--- config.mk ---
export PLATFORM = asap7
export DESIGN_NAME = hazard_ctrl
export DESIGN_NICKNAME = d
export VERILOG_FILES = /design/src/rtl/hazard_ctrl_pkg.sv /design/src/rtl/hazard_ctrl_intr_pending.sv /design/src/rtl/hazard_ctrl.sv
export SDC_FILE = /design/constraint.sdc
export NUM_CORES = 1
export LEC_CHECK = 0
export BUFFER_PORTS_ARGS = -buffer_cell BUFx2_ASAP7_75t_R
export CELL_PAD_IN_SITES_DETAIL_PLACEMENT = 1
export CELL_PAD_IN_SITES_GLOBAL_PLACEMENT = 1
export CORE_ASPECT_RATIO = 1.1
export CORE_UTILIZATION = 33
export CORNER = TC
export DETAILED_ROUTE_END_ITERATION = 10
export GPL_TIMING_DRIVEN = 0
export PLACE_DENSITY = 0.8
export SYNTH_ARGS = -nofsm -noshare
export SYNTH_HDL_FRONTEND = slang
export SYNTH_SLANG_ARGS = --single-unit
--- constraint.sdc ---
# times in ps, capacitances in fF
create_clock -name clk -period 240 [get_ports clk]
set_clock_uncertainty 10 [all_clocks]
set_input_delay 36 -clock clk [delete_from_list [all_inputs] [get_ports clk]]
set_output_delay 36 -clock clk [all_outputs]
set_load 2 [all_outputs]
--- src/rtl/hazard_ctrl_pkg.sv ---
// Shared pipeline-control definitions: hazard FSM encodings, interrupt
// sequence length and the load-use hazard predicate.
package hazard_ctrl_pkg;

    localparam int INT_SEQ_LEN = 4;
    localparam logic [2:0] INT_BASE = 3'd3;

    // Interrupt states are consecutive codes, so the last one is derived from the sequence length.
    typedef enum logic [2:0] {
        IDLE      = 3'd0,
        RET_W1    = 3'd1,
        RET_W2    = 3'd2,
        INT_FLUSH = INT_BASE,
        INT_PC    = INT_BASE + 3'd1,
        INT_FLG   = INT_BASE + 3'd2,
        INT_VEC   = INT_BASE + 3'(INT_SEQ_LEN - 1)
    } hz_state_t;

    function automatic logic load_use(
        input logic       rd_en_e,
        input logic       wr_en_e,
        input logic [1:0] rb_e,
        input logic [1:0] ra_d,
        input logic [1:0] rb_d,
        input logic       use_ra,
        input logic       use_rb
    );
        return rd_en_e & wr_en_e &
               ((use_ra & (ra_d == rb_e)) | (use_rb & (rb_d == rb_e)));
    endfunction

endpackage

--- src/rtl/hazard_ctrl_intr_pending.sv ---
// Rising-edge detector on the interrupt line with a sticky pending flag that
// also remembers edges arriving while an interrupt is already being serviced.
module intr_pending (
    input  logic clk,
    input  logic reset,
    input  logic intr,
    input  logic service,
    input  logic clear,
    output logic pending
);

    logic intr_reg;
    logic pending_reg;
    logic queued_reg;
    logic rise;

    assign rise    = intr & ~intr_reg;
    assign pending = pending_reg;

    // An edge seen mid-service is parked in queued_reg so the vector-state clear cannot lose it.
    always_ff @(posedge clk or negedge reset) begin
        if (!reset) begin
            intr_reg    <= 1'b0;
            pending_reg <= 1'b0;
            queued_reg  <= 1'b0;
        end else begin
            intr_reg <= intr;
            if (clear) begin
                pending_reg <= rise | queued_reg;
                queued_reg  <= 1'b0;
            end else begin
                pending_reg <= pending_reg | rise;
                queued_reg  <= queued_reg | (rise & service);
            end
        end
    end

endmodule

--- src/rtl/hazard_ctrl.sv ---
// Pipeline hazard controller: load-use bubbles, branch/return flushes and the
// multi-cycle interrupt entry sequence.
module hazard_ctrl
    import hazard_ctrl_pkg::*;
(
    input  logic       clk,
    input  logic       reset,
    input  logic [1:0] RA_D,
    input  logic [1:0] RB_D,
    input  logic       use_ra_D,
    input  logic       use_rb_D,
    input  logic       rd_en_E,
    input  logic       wr_en_regf_E,
    input  logic [1:0] RB_E,
    input  logic       branch_taken_E,
    input  logic       is_ret_E,
    input  logic       intr,
    output logic       stall_F,
    output logic       stall_D,
    output logic       flush_D,
    output logic       flush_E,
    output logic       intr_push_pc,
    output logic       intr_push_flags,
    output logic       pc_sel_vec,
    output logic       intr_ack,
    output logic       busy
);

    hz_state_t state_reg;
    hz_state_t state_next;
    logic      pending;
    logic      hazard;
    logic      accept;
    logic      clear_pend;
    logic      service;

    assign hazard = load_use(rd_en_E, wr_en_regf_E, RB_E, RA_D, RB_D, use_ra_D, use_rb_D);

    intr_pending u_pending (
        .clk     (clk),
        .reset   (reset),
        .intr    (intr),
        .service (service),
        .clear   (clear_pend),
        .pending (pending)
    );

    always_ff @(posedge clk or negedge reset) begin
        if (!reset) begin
            state_reg <= IDLE;
        end else begin
            state_reg <= state_next;
        end
    end

    always_comb begin
        state_next      = state_reg;
        accept          = 1'b0;
        stall_F         = 1'b0;
        stall_D         = 1'b0;
        flush_D         = 1'b0;
        flush_E         = 1'b0;
        intr_push_pc    = 1'b0;
        intr_push_flags = 1'b0;
        pc_sel_vec      = 1'b0;
        intr_ack        = 1'b0;
        case (state_reg)
            IDLE: begin
                // Control transfers squash the bubble, so stall and flush of decode never coexist.
                if (branch_taken_E || is_ret_E) begin
                    flush_D = 1'b1;
                    flush_E = 1'b1;
                end else if (hazard) begin
                    stall_F = 1'b1;
                    stall_D = 1'b1;
                    flush_E = 1'b1;
                end
                if (is_ret_E) begin
                    state_next = RET_W1;
                end else if (pending && !branch_taken_E && !hazard) begin
                    accept     = 1'b1;
                    state_next = INT_FLUSH;
                end
            end
            RET_W1: begin
                flush_D    = 1'b1;
                flush_E    = 1'b1;
                state_next = RET_W2;
            end
            RET_W2: begin
                flush_D    = 1'b1;
                flush_E    = 1'b1;
                state_next = IDLE;
            end
            INT_FLUSH: begin
                stall_F    = 1'b1;
                flush_D    = 1'b1;
                flush_E    = 1'b1;
                state_next = INT_PC;
            end
            INT_PC: begin
                stall_F      = 1'b1;
                flush_D      = 1'b1;
                intr_push_pc = 1'b1;
                state_next   = INT_FLG;
            end
            INT_FLG: begin
                stall_F         = 1'b1;
                flush_D         = 1'b1;
                intr_push_flags = 1'b1;
                state_next      = INT_VEC;
            end
            INT_VEC: begin
                pc_sel_vec = 1'b1;
                intr_ack   = 1'b1;
                flush_D    = 1'b1;
                state_next = IDLE;
            end
            default: begin
                state_next = IDLE;
            end
        endcase
        // Outputs are combinational, so the asynchronous reset must also mask them directly.
        if (!reset) begin
            stall_F         = 1'b0;
            stall_D         = 1'b0;
            flush_D         = 1'b0;
            flush_E         = 1'b0;
            intr_push_pc    = 1'b0;
            intr_push_flags = 1'b0;
            pc_sel_vec      = 1'b0;
            intr_ack        = 1'b0;
        end
    end

    assign busy       = (state_reg != IDLE);
    assign clear_pend = (state_reg == INT_VEC);
    assign service    = accept || (state_reg == INT_FLUSH) ||
                        (state_reg == INT_PC) || (state_reg == INT_FLG);

endmodule

-- Word-level counts from Yosys, hierarchy flattened
Index checks and enable logic that the tools add are counted.
- bits in registers: 6
- input port bits: 15
- output and inout bits: 9
- word-level logic and storage cells: 63
- equal/unequal tests: 9
- multiplexer cells: 26
- bitwise gates (word level): 11
- reductions and logical operators: 13
- operator list (kind ; count):
    2-to-1 mux 1 bit ; 20
    one-hot mux 3 bit (5 select lines) ; 1
    == test 3 bit, second input constant ; 3
    bitwise AND 1 bit ; 6
    == test 3 x 2 -> 1 bit, second input constant ; 2
    2-to-1 mux 3 bit ; 2
    one-hot mux 1 bit (2 select lines) ; 3
    OR reduction 3 bit ; 2
    OR reduction 6 bit ; 1
    == test 2 bit ; 2
    logical OR 1 bit ; 4
    bitwise OR 1 bit ; 4
    == test 3 x 1 -> 1 bit, second input constant ; 1
    zero test 3 bit ; 1
    != test 3 bit, second input constant ; 1
    nonzero test 3 bit ; 1
    logical AND 1 bit ; 2
    zero test 1 bit ; 2
    NOT 1 bit ; 1

-- Longest topological paths before layout
Gate-level depths: netlist of run 1.
- depth in word-level cells: 15
- depth in mapped cells: 6
- mapped depth without buffers: 5

-- Cells and area by module
From an unflattened synthesis of run 1, not the netlist that was laid out.
- cells, all modules: 56
- area total of the unflattened synthesis: 6.940 µm²
- modules (own cells, without submodules) (module ; instances ; cells an instance ; area each (µm²) ; sequential area each (µm²)):
    hazard_ctrl ; 1 ; 45 ; 5.147 ; 1.137
    intr_pending ; 1 ; 11 ; 1.793 ; 1.137

-- Worst setup path after synthesis of run 1
OpenSTA, ideal clock, no wires.
- path kind: input to output
- from: in RB_E[0]
- to: out stall_F
- arrival time: 185.8 ps
- data required time: 194.0 ps
- slack: 8.2 ps
- stages: 5
- buffers on the path: 0
- cell sequence: XNOR2x2 AND5x1 OR2x2 AND4x1 OA21x2
- longest elaborated chain between the ends: 8
- elaborated cells between the ends (all ways): 10
- those cells by class: 2 x eq/ne; 4 x mux; 4 x bitwise
- RTL lines (what ; line ; text):
    start: declaration ; hazard_ctrl.sv:14 ; input logic [1:0] RB_E,
    == test 2 bit ; hazard_ctrl_pkg.sv:29 ; ((use_ra & (ra_d == rb_e)) | (use_rb & (rb_d == rb_e)));
    bitwise AND 1 bit ; hazard_ctrl_pkg.sv:29 ;
    bitwise OR 1 bit (*) ; hazard_ctrl_pkg.sv:29 ;
    bitwise AND 1 bit (*) ; hazard_ctrl_pkg.sv:28 ; return rd_en_e & wr_en_e &
    2-to-1 mux 1 bit (*) ; hazard_ctrl.sv:73 ; end else if (hazard) begin
    2-to-1 mux 1 bit (*) ; hazard_ctrl.sv:70 ; if (branch_taken_E || is_ret_E) begin
    one-hot mux 1 bit (2 select lines) (*) ; hazard_ctrl.sv:67 ; case (state_reg)
    2-to-1 mux 1 bit (*) ; hazard_ctrl.sv:124 ; if (!reset) begin
    end: declaration ; hazard_ctrl.sv:18 ; output logic stall_F,
Mark *: on every way between the ends. The rest lies on a longest branch, timed or not.

-- Worst setup path in the final report of run 1
- from: reg state_reg[2]
- to: out stall_F
- longest elaborated chain between the ends: 4
- elaborated cells between the ends (all ways): 7
- those cells by class: 3 x eq/ne; 2 x mux; 2 x reduce/logical
- RTL lines (what ; line ; text):
    start: declaration ; hazard_ctrl.sv:29 ; hz_state_t state_reg;
    start signal: assignment ; hazard_ctrl.sv:52 ; state_reg <= state_next;
    == test 3 x 2 -> 1 bit / == test 3 bit (equally long branches) ; hazard_ctrl.sv:67 ;
    OR reduction 3 bit (no line) ; - ;
    one-hot mux 1 bit (2 select lines) (*) ; hazard_ctrl.sv:67 ;
    2-to-1 mux 1 bit (*) ; hazard_ctrl.sv:124 ;
Marks and branches as above.

==> results of run 1 <==
[cell usage in the layout, fill, tap and decap left out, drive strengths merged]
master | netlist | routed
INV | 8 | 8
BUF | 2 | 41
AO21 | 3 | 3
AND3 | 5 | 5
NOR2 | 1 | 1
OA21 | 1 | 1
OR3 | 3 | 3
AND4 | 3 | 3
AOI21 | 1 | 1
AND2 | 3 | 3
DFFASRHQN | 6 | 6
AO22 | 1 | 1
OR5 | 1 | 1
TIEHI | 1 | 6
OR4 | 1 | 1
AND5 | 2 | 2
NAND2 | 3 | 3
OA211 | 1 | 1
XNOR2 | 4 | 4
OR2 | 2 | 2
[routing by layer]
metal | wire length [um] | share of wire | up-vias
M6 | 0 | 0 | 0
M1 | - | - | 261
M2 | 61 | 0.30 | 365
M5 | 7 | 0.035 | 0
M4 | 16 | 0.079 | 11
M7 | 0 | 0 | -
M3 | 115 | 0.57 | 44
[per-stage QoR]
| step | instance area, um^2 | util | std cells | hold slack [ps] |
|---|---|---|---|---|
| finish | 11.46 | 0.6380 | 128 | 6.449 |
| global route | 11.46 | 0.6380 | 128 | 6.983 |
| floorplan | 6.678 | - | 57 | 4.837 |
| global placement | 9.287 | 0.5170 | 112 | 29.65 |
| detailed placement | 9.287 | 0.5170 | 112 | 29.67 |
| CTS | 10.92 | 0.6080 | 125 | 6.247 |
[kinds of logic (layout without fill, tap and decap cells)]
family,after synthesis,count (layout),synth area share
buffers and inverters,10,49,0.07901
XOR/XNOR,4,4,0.09932
AND/OR/NAND/NOR,24,24,0.3499
flip-flops,6,6,0.3521
AO/OA/AOI/OAI,7,7,0.1129
other,1,6,0.006772
[power by group through the flow]
stage | Combinational [mW] | Clock [mW] | Sequential, mW
after floorplan | 0.0670 | 0 | 0.0531
after detailed placement | 0.0892 | 0 | 0.0552
after global routing | 0.154 | 0.0243 | 0.0527
final | 0.149 | 0.0227 | 0.0521
after global placement | 0.0872 | 0 | 0.0552
after CTS | 0.127 | 0.0233 | 0.0514
[worst paths after layout]
| path | end | slack, ps | cells past startpoint |
|---|---|---|---|
| min | state_reg[1] | 6 | 2 |
| min in group clk | u_pending.intr_reg | 13 | 2 |
| min reg2reg | u_pending.pending | 61 | 1 |
| max reg2reg | u_pending.queued_reg | 3 | 6 |
| max in group asynchronous | u_pending.intr_reg | 199 | 2 |
| max | stall_F | -42 | 5 |
[cell type report]
type | instances | area (um^2) | area share
Buffer | 2 | 0.1604 | 0.01399
Clock buffer | 3 | 0.2187 | 0.01908
Inverter | 8 | 0.3645 | 0.03181
Multi-Input combinational cell | 35 | 3.922 | 0.3422
Sequential cell | 6 | 2.274 | 0.1985
Tap cell | 32 | 0.9331 | 0.08142
Tie cell | 6 | 0.2624 | 0.02290
Timing Repair Buffer | 36 | 3.324 | 0.2901
[repair_timing]
| action | 4_1_cts | 5_1_grt |
|---|---|---|
| setup endpoints to repair | 8 | 10 |
| pin swaps | 11 | 5 |
| gates resized for setup | 18 | 6 |
| hold endpoints to repair | 7 | 0 |
| setup buffers | 9 | 4 |
| hold buffers | 2 | 0 |
[critical path: stages, from the launching register on]
cell	delay, ps
DFFASRHQNx1	69
BUFx3	27
AND3x4	27
AND4x1	33
OA21x2	26
BUFx6f	16
==> parameters.txt, run 1 <==
Parameter                              Value

CTS
  Clock root buffer master ... BUFx2
  Count of clock tree sinks ... 6
  Number of CTS-inserted buffers ... 3
  H-tree depth ... 1
  TritonCTS clock tree ... done
  Clock transition time at the flip-flop clock pins of the worst setup and hold paths ... around 12 ps
  Maximum root-to-sink buffer count ... 2
  Worst-skew pair later-pin latency ... about 36 ps

Timing
  Transition time at the pin with the least slew margin ... about 50 ps
  Highest clock rate ... between 3000 and 4000 MHz
  Post-route worst setup slack ... -42.30 ps
  Number of pins with negative max-slew slack in the final report ... 0
  Final hold violations ... 0
  RSZ-0062 raised after global routing ... yes
  Slew headroom ... 0.8457
  Final cycle utilization of the critical path ... 1.176
  Final critical path time including I/O delays and setup ... 282.3 ps
  Number of setup violations in the final report ... 8
  TNS Setup ... -194.6 ps

Final layout
  Nets ... between 100 and 150
  Area Growth Syn to Fin ... 77.43%
  Filler cell count in the final layout ... 153
  Max reg flops ... 3
  Share of post-route cells with drive strength above 1 ... 0.5938
  Ant diodes ... 0

Critical path
  Critical Setup Path Class ... flip-flop to output port
  CP max FO ... 3
  Arrival time at the worst endpoint ... 236 ps
  Launching point of the worst reg2reg path ... state_reg[0]
  Source of the critical timing path ... state_reg[2]
  Required time of the critical path ... 194 ps
  CP startpoint kind ... flip-flop
  Type of element capturing the critical path ... output port

Min path
  Hold crit path type ... input pin to asynchronous set/reset pin

GRT
  GRT Residual Overflow ... 0
  First-pass GRT wire length ... around 300 um
  Maximum number of pins on one net before global-route repair ... 14
  M3 Track Usage GR ... 0.1521
  Busiest layer in global routing ... M3
  M2 demand-to-capacity share in global routing ... 0.09941
  M4 capacity usage during global routing ... 0.02726
  Total Routing Usage GR ... 0.06473
  Number of global-route vias before repair ... about 710

Logic synthesis
  Mean Syn Cell Area ... 0.1242 um^2
  Commonest cells in the synthesized netlist ... 8 x INVx1, 6 x DFFASRHQNx1, 5 x AND3x1
  Portion of synthesized cell area occupied by the leading cell type ... 0.3521
  Seq/Total Area, Yosys ... 0.3521
  Async set or reset register ratio after synthesis ... 1.000
  Synth Warn # ... 1
  Netlist Area Pre-Place ... around 6.5 um^2
  Number of library cell types mapped by synthesis ... 21
  Post-synthesis instance total ... 52
  Count of state elements after synthesis ... 6
  Cell accounting for the most synthesized area ... DFFASRHQNx1
  Top_reg_cell synth ... DFFASRHQNx1
  Synth area leaders ... DFFASRHQNx1 35%, XNOR2x2 9.9%, AND3x1 6.8%, INVx1 5.4%, AND4x1 4.7%
  Cell with the most instances after synthesis ... INVx1

Drt
  Routed len/inst ... 1.578 um
  DRC viols ... 0
  DRT antenna net count ... 0
  First-pass iteration count of the detailed router ... 2
  Iter 0 DRT Violations ... 5
  Total number of vias ... 681
  Final wirelength ... around 200 um
  Routed via count divided by cell count ... around 5.3

Status
  Result of the run ... finished with violations
  Failing checks ... negative setup slack

Floorplan
  Boundary Pins ... 24
  Die outline height ... 6.640 um
  Width of the chip ... roughly 6.2 um
  Core Region ... 17.96 um^2
  Die footprint ... ~41 um^2
  Initial cell density of the core ... 0.3596
  Number of cell rows ... 16

Placement
  Global placement routability congestion ... between 0.4 and 0.5
  HPWL after detailed placement ... about 140 um
  Pre-CTS worst setup slack ... -36.30 ps
  I/O Buffers ... 23

Run
  Count of max-cap constraint violations ... 0

Power and ir drop
  Combinational group share of total power ... 0.667
  Total power ... about 220 uW
  Share of total power in sequential cells ... 0.232
  Static Leak ... between 9 and 10 nW
  Max VDD drop ... 4411 uV
  Cell Int Power ... 141.5 uW
  Switching share of power ... 0.3690
  Power share of the clock group ... 0.101
  Net switching power ... 82.72 uW
  Power density normalized to cell area ... between 15000 and 20000 mW/mm^2
(Power assumes the default switching activity.)
==> run 2: changes to the inputs <==
--- a/config.mk
+++ b/config.mk
@@ -6,6 +6,7 @@
 export NUM_CORES = 1
 export LEC_CHECK = 0
 export BUFFER_PORTS_ARGS = -buffer_cell BUFx2_ASAP7_75t_R
+export CAP_MARGIN = 20
 export CELL_PAD_IN_SITES_DETAIL_PLACEMENT = 1
 export CELL_PAD_IN_SITES_GLOBAL_PLACEMENT = 1
 export CORE_ASPECT_RATIO = 1.1
@@ -13,7 +14,7 @@
 export CORNER = TC
 export DETAILED_ROUTE_END_ITERATION = 10
 export GPL_TIMING_DRIVEN = 0
-export PLACE_DENSITY = 0.8
+export PLACE_DENSITY_LB_ADDON = 0.1
 export SYNTH_ARGS = -nofsm -noshare
 export SYNTH_HDL_FRONTEND = slang
 export SYNTH_SLANG_ARGS = --single-unit
==> parameters.txt, run 2 (same netlist as run 1, synthesis figures left out) <==
Parameter                              Value

GRT
  Total Routing Usage GR ... 0.05883 (was 0.06473)
  Number of global-route vias before repair ... 692 (was 707)
  M4 capacity usage during global routing ... 0.03381 (was 0.02726)
  GRT Residual Overflow ... 0 (unchanged)
  Maximum number of pins on one net before global-route repair ... 14 (unchanged)
  First-pass GRT wire length ... 291 um (was 308 um)
  M3 Track Usage GR ... 0.1274 (was 0.1521)
  M2 demand-to-capacity share in global routing ... 0.09693 (was 0.09941)
  Busiest layer in global routing ... M3 (unchanged)

Drt
  Routed len/inst ... 1.397 um (was 1.578 um)
  First-pass iteration count of the detailed router ... 2 (unchanged)
  DRT antenna net count ... 0 (unchanged)
  Routed via count divided by cell count ... 5.095 (was 5.320)
  Total number of vias ... 642 (was 681)
  Iter 0 DRT Violations ... 3 (was 5)
  Final wirelength ... 176 um (was 202 um)
  DRC viols ... 0 (unchanged)

CTS
  TritonCTS clock tree ... done (unchanged)
  Clock transition time at the flip-flop clock pins of the worst setup and hold paths ... 13 ps (was 12 ps)
  H-tree depth ... 1 (unchanged)
  Worst-skew pair later-pin latency ... 36 ps (about the same)
  Maximum root-to-sink buffer count ... 2 (unchanged)
  Clock root buffer master ... BUFx2 (unchanged)
  Number of CTS-inserted buffers ... 3 (unchanged)
  Count of clock tree sinks ... 6 (unchanged)

Status
  Result of the run ... finished with violations (unchanged)
  Failing checks ... negative setup slack (unchanged)

Final layout
  Share of post-route cells with drive strength above 1 ... 0.5532 (was 0.5938)
  Commonest non-fill, non-tap cell in the layout ... BUFx2
  Ant diodes ... 0 (unchanged)
  Leading cell types in the layout, fill and taps excluded ... 20 x BUFx2, 14 x BUFx3, 8 x INVx1 (was 18 x BUFx3, 18 x BUFx2, 7 x INVx1)
  Final Core Density ... 0.6144 (was 0.6380)
  Nets ... 111 (was 113)
  Area Growth Syn to Fin ... 70.88% (was 77.43%)
  Max reg flops ... 3 (unchanged)

Power and ir drop
  Share of total power in sequential cells ... 0.260 (was 0.232)
  Static Leak ... 9.902 nW (was 9.888 nW)
  Switching share of power ... 0.3706 (was 0.3690)
  Cell Int Power ... 125.8 uW (was 141.5 uW)
  Max VDD drop ... 5269 uV (was 4411 uV)
  Combinational group share of total power ... 0.625 (was 0.667)
  Power density normalized to cell area ... 18110 mW/mm^2 (was 19560 mW/mm^2)
  Net switching power ... 74.06 uW (was 82.72 uW)
  Power share of the clock group ... 0.115 (was 0.101)

Floorplan
  Die outline height ... 6.640 um (unchanged)
  Die footprint ... 41.29 um^2 (unchanged)
  Width of the chip ... 6.218 um (unchanged)
  Initial cell density of the core ... 0.3596 (unchanged)
  Number of cell rows ... 16 (unchanged)
  Core Region ... 17.96 um^2 (unchanged)
  Boundary Pins ... 24 (unchanged)

Critical path
  CP max FO ... 3 (unchanged)
  Slowest-stage cell, CP ... DFFASRHQNx1 (unchanged)
  Type of element capturing the critical path ... output port (unchanged)
  Delay of the slowest critical-path stage ... 59 ps (was 69 ps)
  Critical Setup Path Class ... flip-flop to output port (unchanged)
  Required time of the critical path ... 194 ps (about the same)
  CP startpoint kind ... flip-flop (unchanged)
  CP cell instances ... BUFx3 -> AND3x1 -> AND4x1 -> OA21x2 -> BUFx6f (was BUFx3 -> AND3x4 -> AND4x1 -> OA21x2 -> BUFx6f)
  Arrival time at the worst endpoint ... 222 ps (was 236 ps)

Timing
  Post-route worst setup slack ... -28.31 ps (was -42.30 ps)
  Slew headroom ... 0.8293 (was 0.8457)
  RSZ-0062 raised after global routing ... yes (unchanged)
  TNS Setup ... -143.1 ps (was -194.6 ps)
  Final hold violations ... 0 (unchanged)
  Final critical path time including I/O delays and setup ... 268.3 ps (was 282.3 ps)
  Number of setup violations in the final report ... 7 (was 8)
  Final cycle utilization of the critical path ... 1.118 (was 1.176)
  Transition time at the pin with the least slew margin ... 54.63 ps (was 49.37 ps)
  Highest clock rate ... 3727 MHz (was 3542 MHz)
  Number of pins with negative max-slew slack in the final report ... 0 (unchanged)

Placement
  I/O Buffers ... 23 (unchanged)
  HPWL after detailed placement ... 127.1 um (was 139.6 um)
  Global placement routability congestion ... 0.4747 (was 0.4857)

Min path
  Hold crit path type ... input pin to asynchronous set/reset pin (unchanged)

Run
  Count of max-cap constraint violations ... 0 (unchanged)
==> run 2: timing repair <==
action / in CTS / in global routing
endpoints found under the hold margin: 7 / 0
hold buffers: 2 / 0
pin swaps: 11 / 0
gates resized for setup: 17 / 1
setup endpoints to repair: 8 / 7
setup buffers: 9 / 0
gates cloned: 0 / 0
==> run 2: critical path: cells and delay by family, from the launching register on <==
family	cells	cell delay (ps)
simple gates	2	63
flops	1	59
buf+inv	2	40
compound gates	1	24
==> run 2: worst paths after layout <==
| check | start | to | slack, ps | depth (start not counted) |
|---|---|---|---|---|
| max in group asynchronous | reset | u_pending.intr_reg | 196 | 2 |
| setup / recovery | state_reg[2] | stall_F | -28 | 5 |
| min in group clk | intr | u_pending.intr_reg | 12 | 2 |
| setup reg to reg | state_reg[0] | u_pending.queued_reg | 10 | 6 |
| hold reg to reg | u_pending.intr_reg | u_pending.pending | 57 | 1 |
| hold / removal | reset | state_reg[0] | 7 | 2 |
==> run 2: power groups by stage <==
| stage | clock network [mW] | registers, mW | logic [mW] |
|---|---|---|---|
| detailed placement | 0 | 0.0551 | 0.0887 |
| floorplan | 0 | 0.0531 | 0.0670 |
| finish | 0.0230 | 0.0519 | 0.125 |
| CTS | 0.0235 | 0.0517 | 0.123 |
| global placement | 0 | 0.0547 | 0.0878 |
| global route | 0.0249 | 0.0524 | 0.131 |
==> run 2: metrics by stage <==
step	power (mW)	cells	setup slack (ps)	hold WS, ps	instance area, um^2
3_3_place_gp	0.1426	112	-33.25	30.20	9.287
2_1_floorplan	0.1201	57	8.209	4.837	6.678
3_5_place_dp	0.1438	112	-34.10	30.30	9.287
4_1_cts	0.1981	126	-28.05	6.593	10.98
5_1_grt	0.2083	126	-37.42	5.281	11.04
6_report	0.1998	126	-28.31	7.245	11.04
==> run 2: area by class of cell <==
class / instances / area, um^2
flip-flops and latches: 6 / 2.274
repair buffers: 34 / 2.960
inverters: 8 / 0.3499
well taps: 32 / 0.9331
fillers: 154 / 6.926
multi-input cells: 35 / 3.805
tie cells: 6 / 0.2624
clock buffers: 3 / 0.2187
plain buffers: 2 / 0.2333
==> run 2: layer usage <==
layer | wire [um] | up-vias
M1 | - | 257
M2 | 56 | 330
M3 | 90 | 39
M4 | 16 | 16
M5 | 12 | 0
M6 | 0 | 0
M7 | 0 | -
==> run 3: changes to the inputs <==
==> constraint.sdc (replaced) <==
# times in ps, capacitances in fF
create_clock -name clk -period 240 [get_ports clk]
set_clock_uncertainty 10 [all_clocks]
set_input_delay 36 -clock clk [delete_from_list [all_inputs] [get_ports clk]]
set_output_delay 36 -clock clk [all_outputs]
set_load 0.5 [all_outputs]
==> parameters.txt, run 3 (same netlist as run 1, synthesis figures left out) <==
Parameter                              Value

Timing
  RSZ-0062 raised after global routing ... yes (unchanged)
  Final critical path time including I/O delays and setup ... 265.0 ps (was 268.3 ps)
  Transition time at the pin with the least slew margin ... 52.57 ps (was 54.63 ps)
  Slew headroom ... 0.8357 (was 0.8293)
  Post-route worst setup slack ... -24.95 ps (was -28.31 ps)
  Number of setup violations in the final report ... 7 (unchanged)
  Worst hold slack after final layout ... 7.130 ps (was 7.245 ps)
  Final cycle utilization of the critical path ... 1.104 (was 1.118)
  Highest clock rate ... 3774 MHz (was 3727 MHz)
  Final hold violations ... 0 (unchanged)
  Number of pins with negative max-slew slack in the final report ... 0 (unchanged)

GRT
  Number of global-route vias before repair ... 680 (was 692)
  First-pass GRT wire length ... 292 um (was 291 um)
  GRT Residual Overflow ... 0 (unchanged)
  Total Routing Usage GR ... 0.05940 (was 0.05883)
  Maximum number of pins on one net before global-route repair ... 14 (unchanged)

Final layout
  Nets ... 111 (unchanged)
  Max reg flops ... 3 (unchanged)
  Final Core Density ... 0.6185 (was 0.6144)
  Area Growth Syn to Fin ... 72.01% (was 70.88%)
  Filler cell count in the final layout ... 156 (was 154)
  Share of post-route cells with drive strength above 1 ... 0.5745 (was 0.5532)
  Leading cell types in the layout, fill and taps excluded ... 20 x BUFx2, 15 x BUFx3, 7 x INVx1 (was 20 x BUFx2, 14 x BUFx3, 8 x INVx1)
  Post-layout instance count excluding filler cells ... 126 (unchanged)
  Ant diodes ... 0 (unchanged)
  Commonest non-fill, non-tap cell in the layout ... BUFx2 (unchanged)

CTS
  Clock transition time at the flip-flop clock pins of the worst setup and hold paths ... 13 ps (about the same)
  Number of CTS-inserted buffers ... 3 (unchanged)
  Maximum root-to-sink buffer count ... 2 (unchanged)
  TritonCTS clock tree ... done (unchanged)
  Worst-skew pair later-pin latency ... 36 ps (about the same)
  H-tree depth ... 1 (unchanged)
  Count of clock tree sinks ... 6 (unchanged)
  Clock root buffer master ... BUFx2 (unchanged)

Drt
  First-pass iteration count of the detailed router ... 2 (unchanged)
  DRC viols ... 0 (unchanged)
  Routed via count divided by cell count ... 4.929 (was 5.095)
  DRT antenna net count ... 0 (unchanged)
  Routed len/inst ... 1.365 um (was 1.397 um)
  Highest routed layer ... M5 (unchanged)
  Iter 0 DRT Violations ... 8 (was 3)
  Total number of vias ... 621 (was 642)
  M4 wire length ... 14 um (was 16 um)
  Final wirelength ... 172 um (was 176 um)
  Total routed wire length on the M2 layer ... 52 um (was 56 um)
  Length of routed M3 wiring ... 92 um (was 90 um)

Power and ir drop
  Power density normalized to cell area ... 17980 mW/mm^2 (was 18110 mW/mm^2)
  Max VDD drop ... 5257 uV (was 5269 uV)
  Static Leak ... 9.806 nW (was 9.902 nW)

Critical path
  CP startpoint kind ... flip-flop (unchanged)
  Arrival time at the worst endpoint ... 219 ps (was 222 ps)
  CP max FO ... 3 (unchanged)
  Critical Setup Path Class ... flip-flop to output port (unchanged)
  Register-to-register path setup slack ... 6 ps (was 10 ps)
  Required time of the critical path ... 194 ps (about the same)
  Type of element capturing the critical path ... output port (unchanged)

Floorplan
  Number of cell rows ... 16 (unchanged)
  Die footprint ... 41.29 um^2 (unchanged)
  Width of the chip ... 6.218 um (unchanged)
  Core Region ... 17.96 um^2 (unchanged)
  Die outline height ... 6.640 um (unchanged)
  Boundary Pins ... 24 (unchanged)
  Initial cell density of the core ... 0.3596 (unchanged)

Status
  Failing checks ... negative setup slack (unchanged)
  Result of the run ... finished with violations (unchanged)

Placement
  Pre-CTS worst setup slack ... -30.61 ps (was -34.10 ps)
  Global placement routability congestion ... 0.4747 (unchanged)
  HPWL after detailed placement ... 127.1 um (unchanged)
  I/O Buffers ... 23 (unchanged)
  Placed Cells ... 112 (unchanged)

Run
  Count of max-cap constraint violations ... 0 (unchanged)

Min path
  Hold crit path type ... input pin to asynchronous set/reset pin (unchanged)
-- run 3: cell count changes in the layout (fill, tap and decap cells not counted) --
cell,delta
BUFx3,+1
INVx1,-1
AND3x1,-1
AND3x4,+1
INVx2,+1
BUFx6f,-1
-- run 3: critical path, stage by stage, from the launching register on --
cell	delay [ps]
DFFASRHQNx1	62
BUFx6f	23
AND3x4	28
AND4x1	31
OA21x2	23
BUFx3	16
-- run 3: metrics by stage --
stage	total power, mW	cell area [um^2]	TNS (ps)
floorplan	0.1146	6.678	0
CTS	0.1937	10.86	-129.9
detailed placement	0.1382	9.287	-95.99
global placement	0.1370	9.287	-92.31
finish	0.1997	11.11	-128.6
global route	0.2088	11.11	-176.6
-- run 3: layout make-up --
type	count	area, um^2	area share
plain buffers	2	0.2333	0.02100
clock buffers	3	0.2187	0.01968
inverters	8	0.3645	0.03281
multi-input cells	35	3.922	0.3530
flip-flops and latches	6	2.274	0.2047
well taps	32	0.9331	0.08399
tie cells	6	0.2624	0.02362
repair buffers	34	2.901	0.2612
-- run 3: where the power goes --
part	internal [mW]	switching, mW	total [mW]
Clock	0.0127	0.0101	0.0227
Sequential	0.0430	0.00950	0.0525
Combinational	0.0739	0.0507	0.125
-- run 3: final timing paths --
check                                    from              endpoint  cells after the start
max                              state_reg[2]               stall_F                      5
min                                     reset          state_reg[1]                      2
max reg2reg                      state_reg[0]  u_pending.queued_reg                      6
min reg2reg                u_pending.intr_reg     u_pending.pending                      1
max in group asynchronous               reset    u_pending.intr_reg                      2
min in group clk                         intr    u_pending.intr_reg                      2
-- run 3: timing repair --
action | in CTS | in global routing
pin swaps | 12 | 1
setup buffers | 9 | 0
resized for setup | 13 | 4
endpoints found under the setup margin | 8 | 7
hold buffers | 2 | 0
endpoints found under the hold margin | 7 | 0
-- run 3: layer usage --
layer,vias to the layer above,track usage
M7,-,0
M3,31,0.1338
M5,0,0.02671
M2,318,0.09307
M1,257,-
M6,0,0
M4,15,0.03490
